<file path="config.mk">
export PLATFORM = ihp-sg13g2
export DESIGN_NAME = bus_tx_flow_queued_flat
export DESIGN_NICKNAME = d
export VERILOG_FILES = /design/src/rtl/bus_tx_flow_queued_if.sv /design/src/rtl/bus_tx_flow_queued.sv /design/src/flat_wrapper.sv
export SDC_FILE = /design/constraint.sdc
export NUM_CORES = 1
export LEC_CHECK = 0
export BUFFER_PORTS_ARGS = -buffer_cell sg13g2_buf_1
export CAP_MARGIN = 20
export CORE_ASPECT_RATIO = 0.75
export CORE_MARGIN = 25
export CORE_UTILIZATION = 30
export DETAILED_ROUTE_END_ITERATION = 10
export SLEW_MARGIN = 10
export SYNTH_ARGS = -nofsm -noshare
export SYNTH_HDL_FRONTEND = slang
export SYNTH_SLANG_ARGS = --single-unit
</file>
<file path="constraint.sdc">
create_clock -name clk_i -period 1.6 [get_ports clk_i]
set_input_delay 0.08 -clock clk_i [delete_from_list [all_inputs] [get_ports clk_i]]
set_output_delay 0.08 -clock clk_i [all_outputs]
set_load 0.02 [all_outputs]
</file>
<file path="src/rtl/bus_tx_flow_queued_if.sv">
// Request/bus bundle for the I3C SDA transmit flow controller.
// slave: flow controller side; master: requester + bus_tx side.
`timescale 1ns/1ps
interface bus_tx_flow_queued_if #(
    parameter int DATA_W     = 8,
    parameter int FIFO_DEPTH = 4,
    parameter int LEN_W      = $clog2(DATA_W + 1)
);
    localparam int LVL_W = $clog2(FIFO_DEPTH) + 1;

    logic              req_valid_i;
    logic              req_ready_o;
    logic [DATA_W-1:0] req_data_i;
    logic [LEN_W-1:0]  req_len_i;
    logic              req_tbit_i;
    logic              abort_i;
    logic              drive_o;
    logic              drive_value_o;
    logic              tx_idle_i;
    logic              tx_done_i;
    logic              done_o;
    logic              req_error_o;
    logic              idle_o;
    logic [LVL_W-1:0]  fifo_level_o;

    modport slave (
        input  req_valid_i, req_data_i, req_len_i, req_tbit_i,
        input  abort_i, tx_idle_i, tx_done_i,
        output req_ready_o, drive_o, drive_value_o,
        output done_o, req_error_o, idle_o, fifo_level_o
    );

    modport master (
        output req_valid_i, req_data_i, req_len_i, req_tbit_i,
        output abort_i, tx_idle_i, tx_done_i,
        input  req_ready_o, drive_o, drive_value_o,
        input  done_o, req_error_o, idle_o, fifo_level_o
    );
endinterface

</file>
<file path="src/rtl/bus_tx_flow_queued.sv">
// I3C SDA transmit flow controller: queues 1..DATA_W-bit MSB-first
// requests (optional odd-parity T-bit) and feeds them gap-free to bus_tx.
// Ports: clk_i, rst_i (async high) and bus (slave modport of the bundle).
`timescale 1ns/1ps
module bus_tx_flow_queued #(
    parameter int DATA_W     = 8,
    parameter int FIFO_DEPTH = 4,
    parameter int LEN_W      = $clog2(DATA_W + 1)
) (
    input  logic                  clk_i,
    input  logic                  rst_i,
    bus_tx_flow_queued_if.slave   bus
);
    localparam int AW    = $clog2(FIFO_DEPTH);
    localparam int LVL_W = AW + 1;
    localparam logic [LEN_W-1:0] MAX_LEN = LEN_W'(DATA_W);

    typedef enum logic [1:0] {S_IDLE, S_SHIFT, S_TBIT} state_t;

    state_t state_q, state_d;

    // Reset asserts immediately, releases on a clock edge.
    logic [1:0] rst_pipe;
    logic       arst;

    always_ff @(posedge clk_i or posedge rst_i) begin
        if (rst_i) rst_pipe <= 2'b11;
        else       rst_pipe <= {rst_pipe[0], 1'b0};
    end

    assign arst = rst_pipe[1];

    logic [DATA_W-1:0] mem_data [FIFO_DEPTH];
    logic [LEN_W-1:0]  mem_len  [FIFO_DEPTH];
    logic              mem_tbit [FIFO_DEPTH];
    logic              mem_par  [FIFO_DEPTH];
    logic [AW-1:0]     wr_q, rd_q;
    logic [LVL_W-1:0]  count_q;

    logic [DATA_W-1:0] shift_q;
    logic [LEN_W-1:0]  cnt_q;
    logic              tbit_q, par_q;
    logic              done_q, err_q;

    logic full, empty, push, len_ok, store;
    logic pop, step, complete;
    logic [DATA_W-1:0] aligned, mask;

    assign full   = count_q == LVL_W'(FIFO_DEPTH);
    assign empty  = count_q == '0;
    assign len_ok = (bus.req_len_i != '0) && (bus.req_len_i <= MAX_LEN);
    assign push   = bus.req_valid_i & bus.req_ready_o;
    assign store  = push & len_ok;

    // Left-align so the first bit to send always sits at the MSB.
    assign aligned = bus.req_data_i << (MAX_LEN - bus.req_len_i);
    assign mask    = ~({DATA_W{1'b1}} << bus.req_len_i);

    always_comb begin
        state_d  = state_q;
        pop      = 1'b0;
        step     = 1'b0;
        complete = 1'b0;
        if (!bus.abort_i) begin
            unique case (state_q)
                S_IDLE: begin
                    if (!empty && bus.tx_idle_i) begin
                        pop     = 1'b1;
                        state_d = S_SHIFT;
                    end
                end
                S_SHIFT: begin
                    if (bus.tx_done_i) begin
                        if (cnt_q != '0) step = 1'b1;
                        else if (tbit_q) state_d = S_TBIT;
                        else complete = 1'b1;
                    end
                end
                S_TBIT: begin
                    if (bus.tx_done_i) complete = 1'b1;
                end
                default: state_d = S_IDLE;
            endcase
            // Reload in the completing cycle keeps SDA driven across requests.
            if (complete) begin
                if (!empty) begin
                    pop     = 1'b1;
                    state_d = S_SHIFT;
                end else begin
                    state_d = S_IDLE;
                end
            end
        end else begin
            state_d = S_IDLE;
        end
    end

    always_ff @(posedge clk_i or posedge arst) begin
        if (arst) begin
            state_q <= S_IDLE;
            shift_q <= '0;
            cnt_q   <= '0;
            tbit_q  <= 1'b0;
            par_q   <= 1'b0;
            done_q  <= 1'b0;
            err_q   <= 1'b0;
            wr_q    <= '0;
            rd_q    <= '0;
            count_q <= '0;
            for (int i = 0; i < FIFO_DEPTH; i++) begin
                mem_data[i] <= '0;
                mem_len[i]  <= '0;
                mem_tbit[i] <= 1'b0;
                mem_par[i]  <= 1'b0;
            end
        end else begin
            state_q <= state_d;
            done_q  <= complete;
            err_q   <= push & ~len_ok;
            if (bus.abort_i) begin
                wr_q    <= '0;
                rd_q    <= '0;
                count_q <= '0;
            end else begin
                if (store) begin
                    mem_data[wr_q] <= aligned;
                    mem_len[wr_q]  <= bus.req_len_i;
                    mem_tbit[wr_q] <= bus.req_tbit_i;
                    mem_par[wr_q]  <= ~^(bus.req_data_i & mask);
                    wr_q           <= wr_q + AW'(1);
                end
                if (pop) rd_q <= rd_q + AW'(1);
                count_q <= count_q + LVL_W'(store) - LVL_W'(pop);
            end
            if (pop) begin
                shift_q <= mem_data[rd_q];
                cnt_q   <= mem_len[rd_q] - LEN_W'(1);
                tbit_q  <= mem_tbit[rd_q];
                par_q   <= mem_par[rd_q];
            end else if (step) begin
                shift_q <= shift_q << 1;
                cnt_q   <= cnt_q - LEN_W'(1);
            end
        end
    end

    always_comb begin
        bus.drive_value_o = 1'b1;
        unique case (state_q)
            S_SHIFT: bus.drive_value_o = shift_q[DATA_W-1];
            S_TBIT:  bus.drive_value_o = par_q;
            default: bus.drive_value_o = 1'b1;
        endcase
    end

    assign bus.drive_o      = state_q != S_IDLE;
    assign bus.req_ready_o  = ~full & ~bus.abort_i;
    assign bus.done_o       = done_q;
    assign bus.req_error_o  = err_q;
    assign bus.idle_o       = (state_q == S_IDLE) & empty & bus.tx_idle_i;
    assign bus.fifo_level_o = count_q;
endmodule

</file>
<file path="src/flat_wrapper.sv">
// flat-port wrapper written by rule: the top's interface ports become plain ports
module bus_tx_flow_queued_flat 
#(
    parameter int DATA_W     = 8,
    parameter int FIFO_DEPTH = 4,
    parameter int LEN_W      = $clog2(DATA_W + 1)
)
  (clk_i, rst_i, bus_req_valid_i, bus_req_data_i, bus_req_len_i, bus_req_tbit_i, bus_abort_i, bus_tx_idle_i, bus_tx_done_i, bus_req_ready_o, bus_drive_o, bus_drive_value_o, bus_done_o, bus_req_error_o, bus_idle_o, bus_fifo_level_o);
  bus_tx_flow_queued_if #(.DATA_W(DATA_W), .FIFO_DEPTH(FIFO_DEPTH), .LEN_W(LEN_W)) bus_i ();
  input  logic clk_i;
  input  logic rst_i;
  input wire logic [$bits(bus_i.req_valid_i)-1:0] bus_req_valid_i;
  input wire logic [$bits(bus_i.req_data_i)-1:0] bus_req_data_i;
  input wire logic [$bits(bus_i.req_len_i)-1:0] bus_req_len_i;
  input wire logic [$bits(bus_i.req_tbit_i)-1:0] bus_req_tbit_i;
  input wire logic [$bits(bus_i.abort_i)-1:0] bus_abort_i;
  input wire logic [$bits(bus_i.tx_idle_i)-1:0] bus_tx_idle_i;
  input wire logic [$bits(bus_i.tx_done_i)-1:0] bus_tx_done_i;
  output wire logic [$bits(bus_i.req_ready_o)-1:0] bus_req_ready_o;
  output wire logic [$bits(bus_i.drive_o)-1:0] bus_drive_o;
  output wire logic [$bits(bus_i.drive_value_o)-1:0] bus_drive_value_o;
  output wire logic [$bits(bus_i.done_o)-1:0] bus_done_o;
  output wire logic [$bits(bus_i.req_error_o)-1:0] bus_req_error_o;
  output wire logic [$bits(bus_i.idle_o)-1:0] bus_idle_o;
  output wire logic [$bits(bus_i.fifo_level_o)-1:0] bus_fifo_level_o;
  assign bus_i.req_valid_i = bus_req_valid_i;
  assign bus_i.req_data_i = bus_req_data_i;
  assign bus_i.req_len_i = bus_req_len_i;
  assign bus_i.req_tbit_i = bus_req_tbit_i;
  assign bus_i.abort_i = bus_abort_i;
  assign bus_i.tx_idle_i = bus_tx_idle_i;
  assign bus_i.tx_done_i = bus_tx_done_i;
  assign bus_req_ready_o = bus_i.req_ready_o;
  assign bus_drive_o = bus_i.drive_o;
  assign bus_drive_value_o = bus_i.drive_value_o;
  assign bus_done_o = bus_i.done_o;
  assign bus_req_error_o = bus_i.req_error_o;
  assign bus_idle_o = bus_i.idle_o;
  assign bus_fifo_level_o = bus_i.fifo_level_o;
  bus_tx_flow_queued #(.DATA_W(DATA_W), .FIFO_DEPTH(FIFO_DEPTH), .LEN_W(LEN_W)) u_core (.clk_i(clk_i), .rst_i(rst_i), .bus(bus_i));
endmodule
</file>
<file path="ihp-sg13g2_excerpts/config.mk">
# From ihp-sg13g2/config.mk (excerpt)
# The design's config.mk overrides what is set with ?=.
export DONT_USE_CELLS += \
sg13g2_lgcp_1 \
sg13g2_sighold \
sg13g2_slgcp_1 \
sg13g2_dfrbp_2
export IO_PLACER_V ?= Metal2
export IO_PLACER_H ?= Metal3
export MIN_ROUTING_LAYER    ?= Metal2
export MAX_ROUTING_LAYER    ?= Metal5
</file>
<file path="ihp-sg13g2_excerpts/tech.lef">
# From ihp-sg13g2/lef/sg13g2_tech.lef (excerpt)
LAYER Metal1
  TYPE ROUTING ;
  DIRECTION HORIZONTAL ;
  PITCH 0.42 ;
  WIDTH 0.16 ;
END Metal1
LAYER Metal2
  TYPE ROUTING ;
  DIRECTION VERTICAL ;
  PITCH 0.48 ;
  WIDTH 0.20 ;
END Metal2
LAYER Metal3
  TYPE ROUTING ;
  DIRECTION HORIZONTAL ;
  PITCH 0.42 ;
  WIDTH 0.20 ;
END Metal3
LAYER Metal4
  TYPE ROUTING ;
  DIRECTION VERTICAL ;
  PITCH 0.48 ;
  WIDTH 0.20 ;
END Metal4
LAYER Metal5
  TYPE ROUTING ;
  DIRECTION HORIZONTAL ;
  PITCH 0.42 ;
  WIDTH 0.20 ;
END Metal5
# From ihp-sg13g2/lef/sg13g2_stdcell.lef (excerpt)
SITE CoreSite
  CLASS CORE ;
  SIZE 0.48 BY 3.78 ;
END CoreSite
</file>
<file path="ihp-sg13g2_excerpts/setRC.tcl">
# From ihp-sg13g2/setRC.tcl (excerpt)
# Resistance in kohm and capacitance in pF, per um of wire. Final timing uses extracted values instead.
set_layer_rc -layer Metal2 -resistance 2.53519E-03 -capacitance 1.69121E-04
set_layer_rc -layer Metal3 -resistance 1.54329E-03 -capacitance 1.82832E-04
set_layer_rc -layer Metal4 -resistance 6.31424E-04 -capacitance 1.66454E-04
set_layer_rc -layer Metal5 -resistance 6.84051E-04 -capacitance 8.57431E-05
set_wire_rc -signal -resistance 2.07259E-03 -capacitance 1.73072E-04
set_wire_rc -clock -resistance 2.48603E-03 -capacitance 1.44812E-04
</file>
<file path="ihp-sg13g2_excerpts/cells.lib">
/* Parts of the Liberty data used for synthesis and timing (excerpt, values as in the source). It
   holds, for a selection of cell families, the type with the most total area after synthesis. Some
   cells of the worst setup path after layout are included. Some of that path's arcs have their
   delay table, in full. The other tables are samples, cut to their first index points. Other cells,
   attributes and tables are omitted. */
/* ihp-sg13g2/lib/sg13g2_stdcell_typ_1p20V_25C.lib */
library (sg13g2_stdcell_typ_1p20V_25C) {
  delay_model : table_lookup;
  capacitive_load_unit (1,pf);
  leakage_power_unit : "1pW";
  time_unit : "1ns";
  voltage_unit : "1V";
  input_threshold_pct_fall : 50;
  input_threshold_pct_rise : 50;
  nom_temperature : 25;
  nom_voltage : 1.2;
  output_threshold_pct_fall : 50;
  output_threshold_pct_rise : 50;
  slew_lower_threshold_pct_fall : 20;
  slew_lower_threshold_pct_rise : 20;
  slew_upper_threshold_pct_fall : 80;
  slew_upper_threshold_pct_rise : 80;
  operating_conditions (sg13g2_stdcell_typ_1p20V_25C) {
    process : 1;
    temperature : 25;
    voltage : 1.2;
  }
  lu_table_template (TIMING_DELAY_7x7ds1) {
    variable_1 : input_net_transition;
    variable_2 : total_output_net_capacitance;
  }
  power_lut_template (passive_POWER_7x1ds1) {
    variable_1 : input_transition_time;
  }
  cell (sg13g2_a21oi_1) {
    area : 9.072;
    cell_leakage_power : 114.477;
    pin (Y) {
      direction : "output";
      function : "!((A1*A2)+B1)";
    }
    pin (A1) {
      direction : "input";
      capacitance : 0.00301392;
      rise_capacitance : 0.00298592;
      fall_capacitance : 0.00304192;
    }
    pin (A2) {
      direction : "input";
      capacitance : 0.00304949;
      rise_capacitance : 0.00309582;
      fall_capacitance : 0.00300316;
    }
    pin (B1) {
      direction : "input";
      capacitance : 0.00287829;
      rise_capacitance : 0.0029488;
      fall_capacitance : 0.00280779;
    }
  }
  cell (sg13g2_and2_1) {
    area : 9.072;
    pin (X) {
      direction : "output";
      function : "(A*B)";
      timing () {
        related_pin : "B";
        timing_sense : positive_unate;
        timing_type : combinational;
        cell_rise (TIMING_DELAY_7x7ds1) {
          index_1 ("0.0186, 0.0966, 0.174, 0.3294, 0.6408, 1.263, 2.5074");
          index_2 ("0.001, 0.0234, 0.039, 0.0648, 0.108, 0.18, 0.3");
          values ( \
            "0.0708644, 0.139707, 0.183297, 0.254913, 0.374553, 0.573992, 0.906072", \
            "0.101782, 0.171414, 0.21506, 0.286705, 0.406499, 0.60576, 0.938076", \
            "0.12286, 0.19369, 0.237393, 0.309169, 0.428788, 0.628273, 0.960245", \
            "0.153264, 0.226618, 0.270243, 0.341977, 0.461873, 0.661303, 0.993491", \
            "0.194895, 0.275986, 0.319144, 0.390797, 0.510158, 0.709518, 1.04161", \
            "0.249501, 0.343695, 0.388548, 0.460117, 0.57928, 0.778562, 1.11102", \
            "0.321032, 0.436225, 0.485923, 0.559083, 0.679413, 0.879465, 1.2122" \
          );
        }
      }
    }
    pin (A) {
      direction : "input";
      capacitance : 0.00254256;
      rise_capacitance : 0.00254437;
      fall_capacitance : 0.00254074;
    }
    pin (B) {
      direction : "input";
      capacitance : 0.00253612;
      rise_capacitance : 0.0025895;
      fall_capacitance : 0.00248274;
    }
  }
  cell (sg13g2_dfrbpq_1) {
    area : 48.9888;
    cell_leakage_power : 510.516;
    pin (Q) {
      direction : "output";
      function : "IQ";
    }
    pin (CLK) {
      direction : "input";
      capacitance : 0.00276968;
      rise_capacitance : 0.00296935;
      fall_capacitance : 0.00253673;
      internal_power () {
        rise_power (passive_POWER_7x1ds1) {
          index_1 ("0.0186, 0.0966");
          values ( \
            "0.0110468, 0.0106605" \
          );
        }
      }
    }
    pin (D) {
      direction : "input";
      capacitance : 0.00141962;
      rise_capacitance : 0.00140953;
      fall_capacitance : 0.00142972;
    }
    pin (RESET_B) {
      direction : "input";
      capacitance : 0.00508666;
      rise_capacitance : 0.00509659;
      fall_capacitance : 0.00507838;
    }
    ff (IQ,IQN) {
      clear : "RESET_B'";
      clocked_on : "CLK";
      next_state : "D";
    }
  }
  cell (sg13g2_mux4_1) {
    area : 38.1024;
    cell_leakage_power : 464.975;
    pin (X) {
      direction : "output";
      function : "(A0*(!S0*!S1))+(A1*(S0*!S1))+(A2*(!S0*S1))+(A3*(S0*S1))";
    }
    pin (A0) {
      direction : "input";
      capacitance : 0.0027824;
      rise_capacitance : 0.00282588;
      fall_capacitance : 0.00273892;
    }
    pin (A1) {
      direction : "input";
      capacitance : 0.00275974;
      rise_capacitance : 0.00280055;
      fall_capacitance : 0.00271894;
    }
    pin (A2) {
      direction : "input";
      capacitance : 0.00278105;
      rise_capacitance : 0.0028228;
      fall_capacitance : 0.0027393;
    }
    pin (A3) {
      direction : "input";
      capacitance : 0.00284281;
      rise_capacitance : 0.00288339;
      fall_capacitance : 0.00280222;
    }
    pin (S0) {
      direction : "input";
      capacitance : 0.00824878;
      rise_capacitance : 0.00983066;
      fall_capacitance : 0.0066669;
    }
    pin (S1) {
      direction : "input";
      capacitance : 0.00501805;
      rise_capacitance : 0.0050733;
      fall_capacitance : 0.0049628;
    }
  }
  cell (sg13g2_nand2_1) {
    area : 7.2576;
    cell_leakage_power : 81.2456;
    pin (Y) {
      direction : "output";
      function : "!(A*B)";
    }
    pin (A) {
      direction : "input";
      capacitance : 0.00288593;
      rise_capacitance : 0.00292764;
      fall_capacitance : 0.00284422;
    }
    pin (B) {
      direction : "input";
      capacitance : 0.00297812;
      rise_capacitance : 0.00309603;
      fall_capacitance : 0.0028602;
    }
  }
  cell (sg13g2_nand2b_2) {
    area : 14.5152;
    pin (Y) {
      direction : "output";
      function : "!(!A_N*B)";
      timing () {
        related_pin : "B";
        timing_sense : negative_unate;
        timing_type : combinational;
        cell_fall (TIMING_DELAY_7x7ds1) {
          index_1 ("0.0186, 0.0966, 0.174, 0.3294, 0.6408, 1.263, 2.5074");
          index_2 ("0.001, 0.0468, 0.078, 0.1296, 0.216, 0.36, 0.6");
          values ( \
            "0.0274965, 0.129096, 0.195818, 0.305778, 0.489816, 0.795967, 1.30659", \
            "0.0485484, 0.170376, 0.237851, 0.348011, 0.532262, 0.838785, 1.34963", \
            "0.0602434, 0.206255, 0.277839, 0.389677, 0.573805, 0.880281, 1.39175", \
            "0.0761152, 0.262702, 0.346226, 0.467526, 0.655995, 0.963397, 1.47363", \
            "0.099079, 0.347005, 0.453088, 0.598841, 0.810331, 1.13004, 1.64208", \
            "0.131598, 0.468002, 0.607383, 0.796731, 1.05601, 1.42521, 1.97253", \
            "0.178514, 0.631787, 0.824381, 1.07649, 1.41881, 1.88333, 2.53376" \
          );
        }
      }
    }
    pin (A_N) {
      direction : "input";
      capacitance : 0.00219968;
      rise_capacitance : 0.00223209;
      fall_capacitance : 0.00216728;
    }
    pin (B) {
      direction : "input";
      capacitance : 0.00561566;
      rise_capacitance : 0.00570838;
      fall_capacitance : 0.00552294;
    }
  }
  cell (sg13g2_o21ai_1) {
    area : 9.072;
    cell_leakage_power : 126.64;
    pin (Y) {
      direction : "output";
      function : "!((A1+A2)*B1)";
    }
    pin (A1) {
      direction : "input";
      capacitance : 0.00337155;
      rise_capacitance : 0.00346418;
      fall_capacitance : 0.00327892;
    }
    pin (A2) {
      direction : "input";
      capacitance : 0.0033406;
      rise_capacitance : 0.00352754;
      fall_capacitance : 0.00315366;
    }
    pin (B1) {
      direction : "input";
      capacitance : 0.00320963;
      rise_capacitance : 0.00329962;
      fall_capacitance : 0.00311964;
    }
  }
}
</file>
==> Yosys cells after proc, flatten, opt, wreduce, memory -nomap -nowiden <==
Index checks and enable logic that the tools add are counted.
{ "totals": {"regBits": 83, "in_bits": 19, "output_inout_bits": 9, "wordCells": 132} }
{ "op_classes": {"addsub": 7, "n_lt_le_gt_ge": 4, "eq_ne": 8, "n_shift": 2, "mux": 56, "n_bitwise": 13, "reduce_logical": 15} }
{ "op_table": {"columns": ["op", "count"], "rows": [
  ["$mux 8", 5],
  ["$bwmux 32", 1],
  ["$mux 1", 21],
  ["$mux 2", 10],
  ["$mux 4", 5],
  ["$bmux 8 s2", 1],
  ["$bwmux 16", 1],
  ["$demux 8 s2", 1],
  ["$and 8x8->8", 1],
  ["$bmux 4 s2", 1],
  ["$bwmux 4", 2],
  ["$demux 4 s2", 1],
  ["$ne 4x2->1 const B", 2],
  ["$not 8->8", 1],
  ["$reduce_bool 2->1", 4],
  ["$reduce_bool 4->1", 2],
  ["$reduce_xnor 8->1", 1],
  ["$shl 8x4->8", 1],
  ["$shl 8x4->8 const A", 1],
  ["$sub 4x1->4 const B", 2],
  ["$and 1x1->1", 6],
  ["$ge 3x3->1 const B", 2],
  ["$not 2->3", 2],
  ["$pmux 2 s3", 1],
  ["other kinds (23)", 30]
]} }

==> Logic depth before layout (Yosys ltp) <==
{ "depth": {"ltp_word": 10, "depth_mapped": 11, "ltp_nobuf": 7} }

==> Worst setup path before layout <==
No wires, ideal clock.
{ "synth_path": {"path_kind": "reg-to-reg", "from": "register u_core.count_q[0], in the netlist u_core.bus.fifo_level_o[0]", "to": "register u_core.mem_par[3] (netlist name)", "setup_ns": 0.122, "arrival_ns": 1.132, "t_required_ns": 1.478, "path_slack_ns": 0.345, "path_stages_with_launch": 9, "n_path_buf": 2, "period_less_slack_ns": 1.255, "path_cell_list": "dfrbpq_1 -> buf_2 -> nor2_1 -> a21oi_1 -> and2_1 -> buf_8 -> nor2b_2 -> nor2b_1 -> mux2_1"} }
{ "synth_via": {"elab_chain_cells": 6} }
{ "synth_lines": {"columns": ["item", "line_no", "source"], "rows": [
  ["start, declared", "bus_tx_flow_queued.sv:38", "logic [LVL_W-1:0] count_q;"],
  ["start signal, assigned", "bus_tx_flow_queued.sv:133", "count_q <= count_q + LVL_W'(store) - LVL_W'(pop);"],
  ["$eq 3x3->1", "bus_tx_flow_queued.sv:49", "assign full = count_q == LVL_W'(FIFO_DEPTH);"],
  ["$not 1->1", "bus_tx_flow_queued.sv:157", "assign bus.req_ready_o = ~full & ~bus.abort_i;"],
  ["$and 1x1->1", "bus_tx_flow_queued.sv:157", null],
  ["$and 1x1->1", "bus_tx_flow_queued.sv:52", "assign push = bus.req_valid_i & bus.req_ready_o;"],
  ["$and 1x1->1", "bus_tx_flow_queued.sv:53", "assign store = push & len_ok;"],
  ["$reduce_and 2->1 (no source line)", null, null],
  ["end signal, assigned by index", "bus_tx_flow_queued.sv:129", "mem_par[wr_q] <= ~^(bus.req_data_i & mask);"],
  ["end, declared", "bus_tx_flow_queued.sv:36", "logic mem_par [FIFO_DEPTH];"]
]} }
No other way between the ends.
A chain may end at the register's enable or synchronous reset.

==> Worst setup path in the final report <==
{ "layout_path": {"from": "input port bus_abort_i", "to": "register u_core.mem_data[27] (netlist name)"} }
{ "layout_via": {"elab_chain_cells": 5} }
{ "layout_lines": {"columns": ["item", "line_no", "source"], "rows": [
  ["start, declared", "flat_wrapper.sv:16", "input wire logic [$bits(bus_i.abort_i)-1:0] bus_abort_i;"],
  ["$not 1->1 (no source line) (*)", null, null],
  ["$and 1x1->1", "bus_tx_flow_queued.sv:157", null],
  ["$and 1x1->1", "bus_tx_flow_queued.sv:52", null],
  ["$and 1x1->1", "bus_tx_flow_queued.sv:53", null],
  ["$reduce_and 2->1 (no source line) (*)", null, null],
  ["end signal, assigned by index", "bus_tx_flow_queued.sv:126", "mem_data[wr_q] <= aligned;"],
  ["end, declared", "bus_tx_flow_queued.sv:33", "logic [DATA_W-1:0] mem_data [FIFO_DEPTH];"]
]} }
Every way passes the cells marked *; elsewhere a longest branch is shown, timed or not.

==> Use of the excerpt's cells after synthesis <==
{ "synth_cells_by_type": {"columns": ["cell", "count", "total_area_um2"], "rows": [
  ["dfrbpq_1", 83, 4066.1],
  ["mux4_1", 19, 723.9],
  ["o21ai_1", 58, 526.2],
  ["nand2_1", 53, 384.7],
  ["a21oi_1", 26, 235.9],
  ["and2_1", 4, 36.3],
  ["nand2b_2", 1, 14.5],
  ["types not in the excerpt (29)", 167, 1932.1],
  ["all cells", 411, 7919.6]
]} }

==> Slew, load and delay along the final worst setup path <==
Loads are pin plus wire capacitance. Wire resistance can move a delay away from a plain table lookup.
{ "layout_launch": {"path_kind": "input-to-reg", "input_arrival_ns": 0.0800} }
{ "layout_path_arcs": {"columns": ["cell", "pins", "edges", "wire_delay_in_ns", "input_slew_ns", "fanout", "output_load_pF", "cell_delay_ns", "t_out_ns"], "rows": [
  ["dlygate4sd3_1", "A -> X", "fall -> fall", 0.0000, 0.0001, 1, 0.0036, 0.3578, 0.4379],
  ["buf_1", "A -> X", "fall -> fall", 0.0000, 0.0387, 6, 0.0247, 0.1194, 0.5573],
  ["nand2b_1", "A_N -> Y", "fall -> fall", 0.0001, 0.0826, 1, 0.0050, 0.1061, 0.6636],
  ["a21oi_1", "B1 -> Y", "fall -> rise", 0.0001, 0.0438, 2, 0.0162, 0.1454, 0.8090],
  ["and2_1", "B -> X", "rise -> rise", 0.0004, 0.1571, 4, 0.0180, 0.1718, 0.9812],
  ["nor2b_2", "B_N -> Y", "rise -> rise", 0.0002, 0.0865, 3, 0.0180, 0.1618, 1.1431],
  ["nand2b_2", "B -> Y", "rise -> fall", 0.0001, 0.0963, 8, 0.0499, 0.1764, 1.3196],
  ["buf_1", "A -> X", "fall -> fall", 0.0006, 0.1595, 6, 0.0246, 0.1619, 1.4821],
  ["o21ai_1", "A1 -> Y", "fall -> rise", 0.0001, 0.0834, 1, 0.0047, 0.1169, 1.5990]
]} }
{ "layout_path_end": {"arrival_ns": 1.5991, "t_required_ns": 1.7550, "path_slack_ns": 0.1559} }

==> flow_summary.ini <==
[sta]
worstMarginPinSlew_ns = 0.305
rsz0062_at_grt = false
finalSetupViolCount = 0
drv_fanout = 1
fmax_mhz = 692
finalCritPeriodShare_pct = 90.3
fin_tns_setup_ns = 0
layout_setup_ws_ns = 0.156
fin_crit_ns = 1.44
hold_violations = 0
slew_violations = 0
fin_skew_ns = 0.00379
max_slew_margin_pct = 87.8

[grt]
grt_pass1_vias = 3353
grt-ovfl-total = 0
grt_max_degree = 17
grt_pass1_wl_um = 21700
antenna_found_initial = 0
grt_use_total_pct = 4.13

[cts]
clkLatencyLatePin_ns = 0.30
root_buffer = buf_8
clk_path_buf_depth = 2
htree_num_levels = 4
clk_pin_slew_ns = 0.03
cts_resized = 0
numCtsBuffers = 17
cts_tree = built
cts_sinks = 83

[synthesis]
synth_seq_cells = 83
yosysTopAreaCellShare_pct = 51.3
synthFlopType = dfrbpq_1
synth_warnings = 1
synth_cells = 411
synth.most_common_cell = dfrbpq_1
yosys-top-cells-area = dfrbpq_1 51%, mux4_1 9.1%, o21ai_1 6.6%
netlist_top_cells_count = 83 x dfrbpq_1, 58 x o21ai_1, 53 x nand2_1
synth_area_um2 = 7920
synth_nets = 430
syn_avg_cell_area_um2 = 19.3
synth_top_cell_by_area = dfrbpq_1
ys_types = 36
synth.yosys.seq_area_share_pct = 51.3

[worst_setup_path]
worst-path-buf-inv = 3
arrival_ns = 1.60
crit_slowest_cell = dlygate4sd3_1
path_class = primary input to register
crit_fanout = 8
worst_setup_path_start_kind = primary input
reg2regPathDepth = 7
crit_top_cell = buf_1
critPathRequiredTime_ns = 1.76
crit_family = buffers and inverters
critPathCaptureType = register
crit_cells = 9
crit_path_cell_trace = dlygate4sd3_1 > buf_1 > nand2b_1 > a21oi_1 > and2_1 > nor2b_2 > nand2b_2 > buf_1 > o21ai_1
crit_path_max_incr_delay_ns = 0.36

[detailed_routing]
ant_nets = 0
via_per_inst = 6.52
wl_metal2_um = 6500
dr.max_layer_used = Metal5
routed_wirelength_um = 13700
drc_errors = 0
wl_per_cell_um = 28.2
first_iter_violations = 184
wl_metal4_um = 181
drt_pass1_iterations = 4
num_vias = 3161
wl_metal3_um = 6980

[place]
place_ws_ns = 0.0393
gp_congestion = 0.507
dp_hpwl_um = 10500
numPortBuffers = 27

[power]
p_leak_nw = 1080
power_density_nw_per_um2 = 696
ir_drop_uv = 3250

[die]
die_width_um = 238
fp.coreArea_um2 = 25400
ios = 28
taps = 0
die_area_um2 = 45300
rows = 36
die_height_um = 191
start_util_pct = 31.2

[finish]
fin_nets = 493
layout-drive-gt1-share_pct = 7.42
n_antenna_cell = 0
fillCellCount = 1603
syn2layout_area_growth_pct = 12.2

[worst_hold_path]
hp-class = primary input to asynchronous set/reset pin

[run_status]
status = complete, but fails checks
violations = fanout limit

[job]
maxCapViolations = 0
==> per-stage QoR <==
stage / hold slack (ns) / power [W] / instances / cell area [um2] / util (%)
floorplan: 0.184 / 0.00384 / 411 / 7920 / -
global placement: 0.185 / 0.00397 / 454 / 8050 / 31.7
detailed placement: 0.185 / 0.00401 / 454 / 8050 / 31.7
CTS: 0.00233 / 0.00622 / 485 / 8890 / 35.0
global route: 0.00332 / 0.00639 / 485 / 8890 / 35.0
finish: 0.00803 / 0.00618 / 485 / 8890 / 35.0
==> registers in the layout, indices dropped and copies added (netlist names), 2 cells and up <==
signal	cells
u_core.bus.fifo_level_o	3
u_core.cnt_q	4
u_core.mem_data	32
u_core.mem_len	16
u_core.mem_par	4
u_core.mem_tbit	4
u_core.rd_q	2
u_core.rst_pipe	2
u_core.shift_q	8
u_core.state_q	2
u_core.wr_q	2
==> cell usage in the layout (no fill, tap or decap), drive strengths merged <==
| cell | n |
|---|---|
| buf | 93 |
| dfrbpq | 83 |
| o21ai | 58 |
| nand2 | 55 |
| nor2 | 30 |
| a21oi | 26 |
| inv | 25 |
| mux4 | 19 |
| mux2 | 16 |
| nor2b | 15 |
| xnor2 | 14 |
| nor3 | 8 |
| a22oi | 6 |
| nand3 | 6 |
| nand2b | 5 |
| and2 | 4 |
| and3 | 4 |
| xor2 | 4 |
| or2 | 3 |
| a221oi | 2 |
| nand4 | 2 |
| nor4 | 2 |
| a21o | 1 |
| or3 | 1 |
| or4 | 1 |
| dlygate4sd3 | 1 |
| tiehi | 1 |
==> layout make-up <==
class	count	area, um2	area share, %
Sequential cell	83	4070	45.8
Multi-Input combinational cell	282	3300	37.1
Clock buffer	17	749	8.43
Timing Repair Buffer	77	626	7.04
Clock inverter	13	70.8	0.796
Inverter	12	65.3	0.735
Tie cell	1	7.26	0.0817
==> what timing repair did <==
item,CTS,global route
hold buffers,1,0
endpoints found under the hold margin,2,0
setup buffers,0,0
==> worst paths after layout <==
check                                 endpoint                       start  slack [ns]
min in group clk_i          u_core.mem_tbit[0]              bus_req_tbit_i        0.02
hold reg to reg             u_core.rst_pipe[1]          u_core.rst_pipe[0]        0.19
hold / removal              u_core.rst_pipe[1]                       rst_i       0.008
max in group asynchronous      u_core.cnt_q[2]          u_core.rst_pipe[1]        0.69
setup / recovery           u_core.mem_data[27]                 bus_abort_i        0.16
setup reg to reg           u_core.mem_data[27]  u_core.bus.fifo_level_o[0]        0.16
==> cell families (layout without fill, tap and decap cells) <==
kind of cell           Yosys count  count (layout)  share of synthesized area (%)
AO/OA/AOI/OAI                   93              93                           11.0
XOR/XNOR                        18              18                           3.30
buffers and inverters           45             119                           6.90
flip-flops                      83              83                           51.3
multiplexers                    35              35                           12.8
other                            1               1                         0.0916
AND/OR/NAND/NOR                136             136                           14.6
==> per-layer routing <==
| metal | global-route usage (%) | vias to the layer above |
|---|---|---|
| Metal1 | - | 1640 |
| Metal2 | 9.00 | 1470 |
| Metal3 | 7.63 | 49 |
| Metal4 | 0 | 2 |
| Metal5 | 0 | - |
==> report_power, final <==
group          internal (W)  switching [W]
Clock               0.00152       0.000680
Combinational      0.000310       0.000304
Sequential          0.00324       0.000131
Total               0.00507        0.00111
Note: power is estimated with default switching activity, not from simulation.
